===== src/rtl/pic_pkg.sv =====
// Shared types and helpers for the 8259-compatible PIC blocks: acknowledge
// sequencer states, vector field widths and one-hot level decode.
package pic_pkg;

   localparam int T_W   = 5;
   localparam int LVL_W = 3;

   typedef enum logic [2:0] {
      IDLE,
      PEND,
      ACK1,
      GAP,
      ACK2
   } inta_state_e;

   function automatic logic [7:0] onehot8(input logic [LVL_W-1:0] idx);
      onehot8 = 8'h01 << idx;
   endfunction

endpackage


===== src/rtl/inta_edge_detect.sv =====
// Registers the (already synchronous) INTA_N line and produces one-cycle
// fall/rise pulses relative to the previous sample.
module inta_edge_detect (
   input  logic clk,
   input  logic reset_n,
   input  logic inta_n_i,
   output logic fall_o,
   output logic rise_o
);

   logic inta_q;

   // NOTE: sequential state is written with <= so every flop samples the pre-edge values.
   always_ff @(posedge clk) begin
      if (!reset_n) inta_q <= 1'b1;
      else          inta_q <= inta_n_i;
   end

   assign fall_o = inta_q & ~inta_n_i;
   assign rise_o = ~inta_q & inta_n_i;

endmodule


===== src/rtl/inta_sequencer.sv =====
// 8086-mode interrupt-acknowledge sequencer: raises INT, runs the two-pulse
// INTA handshake, handles cascade addressing and issues ISR set/clear pulses.
module inta_sequencer
   import pic_pkg::*;
(
   input  logic             clk,
   input  logic             reset_n,
   input  logic             INTA_N,
   input  logic             SP,
   input  logic             SNGL,
   input  logic             AEOI,
   input  logic [7:0]       ICW3,
   input  logic [T_W-1:0]   T,
   input  logic             INT_REQ,
   input  logic [LVL_W-1:0] IR_LEVEL,
   input  logic [2:0]       CAS_IN,
   output logic             INT,
   output logic [2:0]       CAS_OUT,
   output logic             CAS_OE,
   output logic [7:0]       DATA_OUT,
   output logic             DATA_OE,
   output logic [7:0]       ISR_SET,
   output logic [7:0]       ISR_CLR,
   output logic             FREEZE
);

   logic fall, rise;

   inta_edge_detect u_edge (
      .clk      (clk),
      .reset_n  (reset_n),
      .inta_n_i (INTA_N),
      .fall_o   (fall),
      .rise_o   (rise)
   );

   inta_state_e      state_q, state_d;
   logic [LVL_W-1:0] lvl_q, lvl_d;
   logic             valid_q, valid_d;
   logic             cascaded_q, cascaded_d;
   logic             selected_q, selected_d;
   logic             int_q, int_d;
   logic [2:0]       cas_out_q, cas_out_d;
   logic             cas_oe_q, cas_oe_d;
   logic [7:0]       data_out_q, data_out_d;
   logic             data_oe_q, data_oe_d;
   logic [7:0]       isr_set_q, isr_set_d;
   logic [7:0]       isr_clr_q, isr_clr_d;
   logic             freeze_q, freeze_d;

   logic is_slave;
   logic drive_vec;

   // A slave in single mode behaves like a stand-alone device.
   assign is_slave  = ~SP & ~SNGL;
   assign drive_vec = SNGL | (SP & ~cascaded_q) | (is_slave & selected_q);

   // NOTE: every always_comb output gets a default first so no latch is inferred.
   always_comb begin
      state_d    = state_q;
      lvl_d      = lvl_q;
      valid_d    = valid_q;
      cascaded_d = cascaded_q;
      selected_d = selected_q;
      int_d      = int_q;
      cas_out_d  = cas_out_q;
      cas_oe_d   = cas_oe_q;
      data_out_d = data_out_q;
      data_oe_d  = data_oe_q;
      isr_set_d  = '0;
      isr_clr_d  = '0;
      freeze_d   = freeze_q;

      case (state_q)
         IDLE: begin
            if (INT_REQ) begin
               state_d = PEND;
               int_d   = 1'b1;
            end
         end
         PEND: begin
            if (fall) begin
               state_d    = ACK1;
               int_d      = 1'b0;
               freeze_d   = 1'b1;
               valid_d    = INT_REQ;
               lvl_d      = INT_REQ ? IR_LEVEL : 3'b111;
               cascaded_d = SP & ~SNGL & ICW3[lvl_d];
               cas_oe_d   = cascaded_d;
               cas_out_d  = cascaded_d ? lvl_d : 3'b000;
               selected_d = (CAS_IN == ICW3[2:0]);
               if (INT_REQ && !is_slave) isr_set_d = onehot8(IR_LEVEL);
            end
         end
         ACK1: begin
            if (rise) state_d = GAP;
         end
         GAP: begin
            if (fall) begin
               state_d = ACK2;
               if (drive_vec) begin
                  data_oe_d  = 1'b1;
                  data_out_d = {T, lvl_q};
               end
               // A slave only learns it owns the request once CAS has been decoded.
               if (is_slave && selected_q && valid_q) isr_set_d = onehot8(lvl_q);
            end
         end
         ACK2: begin
            if (rise) begin
               state_d    = IDLE;
               cas_oe_d   = 1'b0;
               cas_out_d  = 3'b000;
               data_oe_d  = 1'b0;
               data_out_d = 8'h00;
               freeze_d   = 1'b0;
               cascaded_d = 1'b0;
               selected_d = 1'b0;
               if (AEOI && valid_q && (!is_slave || selected_q)) isr_clr_d = onehot8(lvl_q);
            end
         end
         default: state_d = IDLE;
      endcase
   end

   always_ff @(posedge clk) begin
      if (!reset_n) begin
         state_q    <= IDLE;
         lvl_q      <= '0;
         valid_q    <= 1'b0;
         cascaded_q <= 1'b0;
         selected_q <= 1'b0;
         int_q      <= 1'b0;
         cas_out_q  <= '0;
         cas_oe_q   <= 1'b0;
         data_out_q <= '0;
         data_oe_q  <= 1'b0;
         isr_set_q  <= '0;
         isr_clr_q  <= '0;
         freeze_q   <= 1'b0;
      end else begin
         state_q    <= state_d;
         lvl_q      <= lvl_d;
         valid_q    <= valid_d;
         cascaded_q <= cascaded_d;
         selected_q <= selected_d;
         int_q      <= int_d;
         cas_out_q  <= cas_out_d;
         cas_oe_q   <= cas_oe_d;
         data_out_q <= data_out_d;
         data_oe_q  <= data_oe_d;
         isr_set_q  <= isr_set_d;
         isr_clr_q  <= isr_clr_d;
         freeze_q   <= freeze_d;
      end
   end

   assign INT      = int_q;
   assign CAS_OUT  = cas_out_q;
   assign CAS_OE   = cas_oe_q;
   assign DATA_OUT = data_out_q;
   assign DATA_OE  = data_oe_q;
   assign ISR_SET  = isr_set_q;
   assign ISR_CLR  = isr_clr_q;
   assign FREEZE   = freeze_q;

endmodule


===== config.mk =====
export PLATFORM = ihp-sg13g2
export DESIGN_NAME = inta_sequencer
export DESIGN_NICKNAME = d
export VERILOG_FILES = /design/src/rtl/pic_pkg.sv /design/src/rtl/inta_edge_detect.sv /design/src/rtl/inta_sequencer.sv
export SDC_FILE = /design/constraint.sdc
export NUM_CORES = 1
export LEC_CHECK = 0
export ABC_CLOCK_PERIOD_IN_PS = 1300
export CORE_MARGIN = 20
export CORE_UTILIZATION = 50
export DETAILED_ROUTE_END_ITERATION = 6
export DONT_BUFFER_PORTS = 1
export GPL_ROUTABILITY_DRIVEN = 1
export PLACE_DENSITY = 0.77
export SLEW_MARGIN = 20
export SYNTH_ARGS = -nofsm -noshare
export SYNTH_HDL_FRONTEND = slang
export SYNTH_SLANG_ARGS = --single-unit

===== constraint.sdc =====
create_clock -name clk -period 1.3 [get_ports clk]
set_clock_uncertainty 0.1 [all_clocks]
set_input_delay 0.26 -clock clk [delete_from_list [all_inputs] [get_ports clk]]
set_output_delay 0.26 -clock clk [all_outputs]
set_load 0.02 [all_outputs]

==> results.toml <==
[worst_setup_path]
reg2reg_to = "CAS_OUT[0]"
slowest_stage = "nand4_1"
arrival_ps = 1240
reg2regPathDepth = 6
cp-endpoint = "CAS_OUT[0]"
rr_startpoint = "state_q[0]"
regToRegSetupSlack_ps = 70
worstPathCellList = "nand3b_1, buf_2, nor3_2, nand4_1, a221oi_1, a21o_1"
worst_setup_path_end_kind = "flop"
worstSetupPathType = "reg -> reg"
cpPeakStageDelay_ps = 220
crit_path_start_kind = "flop"
path_max_fanout = 4
critPathLaunch = "state_q[0]"
required_ps = 1310

[global_routing]
grtUsagemetal4_pct = 0.181
use_metal2_pct = 16.0
overflow = 0
grt_max_degree = 24
grt_pass1_vias = 1462
busiest_layer = "Metal2"
grt_usage_pct = 5.77
grt_antenna_before_repair = 0
grt_first_pass_wirelength_um = 9600
grt_util_metal3_pct = 7.95

[clock_network]
cts_tree = "built"
htree_levels = 3
clk_latency_ps = 220
cts-buffers-inserted = 9
cts_sinks = 40
cts_buffer_depth = 2
cts-root-buf = "buf_4"
cts.reportedPaths.clkPinSlew_ps = 40

[logic_synthesis]
syn-cell-area_um2 = 3560
synth_xor_area_share_pct = 1.63
yosysUniqueCellTypes = 31
synth_comb_area_leader = "simple AND/OR/NAND/NOR gates"
yosys.area_share.simple_pct = 26.5
ys_warn_count = 1
synth-compound-area-share_pct = 9.11
ys_ff_latch = 40
netlist_instances = 202
synth_mux_area_share_pct = 4.59
syn_avg_cell_area_um2 = 17.6
synth-seq-area-share_pct = 55.0
synth-main-ff-cell = "dfrbpq_1"

[placed_design]
port_buffers = 0
hpwl_um = 4940
gp_congestion = 0.492
dp_slack_ps = -40.4

[power]
pwr-share-seq_pct = 73.5
p_comb_share_pct = 5.0
p_sw_share_pct = 14.3
cellLeakagePower_nw = 180
ir_drop_mv = 7.17
p_int_mw = 1.99
power_switching_mw = 0.331
p_per_area_nw_per_um2 = 567
p_clk_share_pct = 21.5

[sta]
post-route-period-util_pct = 94.9
rsz0062_at_grt = "yes"
max_slew_margin_pct = 87.4
setup-tns-final_ps = 0
period_minus_slack_ps = 1230
drv_fanout = 0
slew_violations = 0
worst_slew_pin_slew_ps = 317
hold_viol = 0
fin_ws_ps = 66.5
fmax_mhz = 811
setup_viol = 0

[floorplan]
die_w_um = 124
io_pins = 57
taps = 0
rows = 21
coreArea_um2 = 6670
initial_core_util_pct = 53.4
die_height_um = 124
dieArea_um2 = 15500

[drt]
vias_per_cell = 5.48
routed_wl_um = 6190
ant_nets = 0
first_pass_iters = 4
drc_errors = 0
wl_per_cell_um = 23.5
num_vias = 1440
drt_iter0_drc = 81

[cells_and_area]
nNetsFinal = 291
diodes = 0
final_common_cell = "tiehi"
syn_to_final_growth_pct = 14.9
mostFrequentLayoutCells = "40 x tiehi, 37 x dfrbpq_1, 26 x and2_1"
final_layout_size_suffix_gt1_share_pct = 8.75

[hold_path]
hold_path_class = "in -> reg"

[flow_run]
max_cap_violations = 0

[status]
status = "completed"
## worst max-delay path, delay by kind of cell (launching register included)
kind            cells  cell delay [ps]
compound gates      2              260
buf+inv             1              110
flops               1              200
simple gates        3              450
## power groups by stage
| stage | logic [mW] | registers, mW | clock network [mW] |
|---|---|---|---|
| floorplan | 0.0937 | 1.72 | 0 |
| global placement | 0.108 | 1.72 | 0 |
| detailed placement | 0.109 | 1.72 | 0 |
| CTS | 0.110 | 1.70 | 0.520 |
| global route | 0.133 | 1.71 | 0.557 |
| finish | 0.117 | 1.70 | 0.500 |
## cells in the mapped netlist, types with 2 or more instances
cell type | count | area, um2
a22oi_1 | 10 | 108
nand4_1 | 6 | 65.3
nand3_1 | 5 | 45.4
nand2_1 | 9 | 65.3
and3_1 | 3 | 38.1
or2_1 | 3 | 27.2
buf_4 | 2 | 29.0
nor3_1 | 5 | 45.4
and2_1 | 26 | 236
xor2_1 | 3 | 43.5
nor2_1 | 19 | 138
o21ai_1 | 7 | 63.5
dfrbpq_1 | 40 | 1960
mux2_1 | 9 | 163
nand2b_1 | 7 | 63.5
a21o_1 | 4 | 50.8
a221oi_1 | 2 | 29.0
buf_1 | 5 | 36.3
inv_1 | 7 | 38.1
nand3b_1 | 3 | 38.1
nor2b_1 | 10 | 90.7
a21oi_1 | 8 | 72.6
## layout make-up
type                            instances  area, um2
Fill cell                             341       2580
Sequential cell                        40       1970
Multi-Input combinational cell        147       1500
Tie cell                               40        290
Timing Repair Buffer                   20        171
Clock buffer                            9        131
Inverter                                7       38.1
## registers in the layout (all words and copies together), names as in the netlist
register       count
INT                1
CAS_OUT            3
lvl_q              3
FREEZE             1
CAS_OE             1
DATA_OE            1
ISR_SET            8
selected_q         1
valid_q            1
DATA_OUT           8
ISR_CLR            8
u_edge.inta_q      1
state_q            3
## cell families after synthesis
logic type | Yosys count
and+or+nand+nor | 103
DFF | 40
AOI/OAI and AO/OA | 31
buffers and inverters | 14
muxes | 9
xor gates and xnor gates | 4
other | 1
## layer usage
layer / wire length, um / up-vias / share of wire [%]
Metal3: 2440 / 18 / 39
Metal2: 3650 / 602 / 59
Metal1: - / 820 / -
Metal4: 107 / 0 / 1.7
Metal5: 0 / - / 0
## per-stage QoR
step	cell area, um2	util [%]	hold slack, ps	total power [mW]	cells
final	4090	61.4	12.5	2.32	263
after global routing	4090	61.4	11.9	2.40	263
after CTS	4040	60.6	11.9	2.33	258
after detailed placement	3910	58.6	227	1.83	249
after global placement	3910	58.6	234	1.83	249
after floorplan	3840	-	196	1.81	241
## how the worst min path moves through the flow
stage,from,end,slack (ps),depth (start not counted)
floorplan,lvl_q[2],ISR_CLR[3],200,1
global placement,lvl_q[1],ISR_CLR[7],230,1
detailed placement,lvl_q[1],ISR_CLR[6],230,1
CTS,reset_n,u_edge.inta_q,10,1
global route,INTA_N,u_edge.inta_q,10,1
finish,reset_n,u_edge.inta_q,10,1
## repair_timing
action                                 4_1_cts  5_1_grt
setup buffers                                0        5
resized for setup                            0        7
endpoints found under the hold margin        0        0
hold buffers                                 0        0
setup endpoints to repair                    0       16
Note: power is estimated with default switching activity, not from simulation.
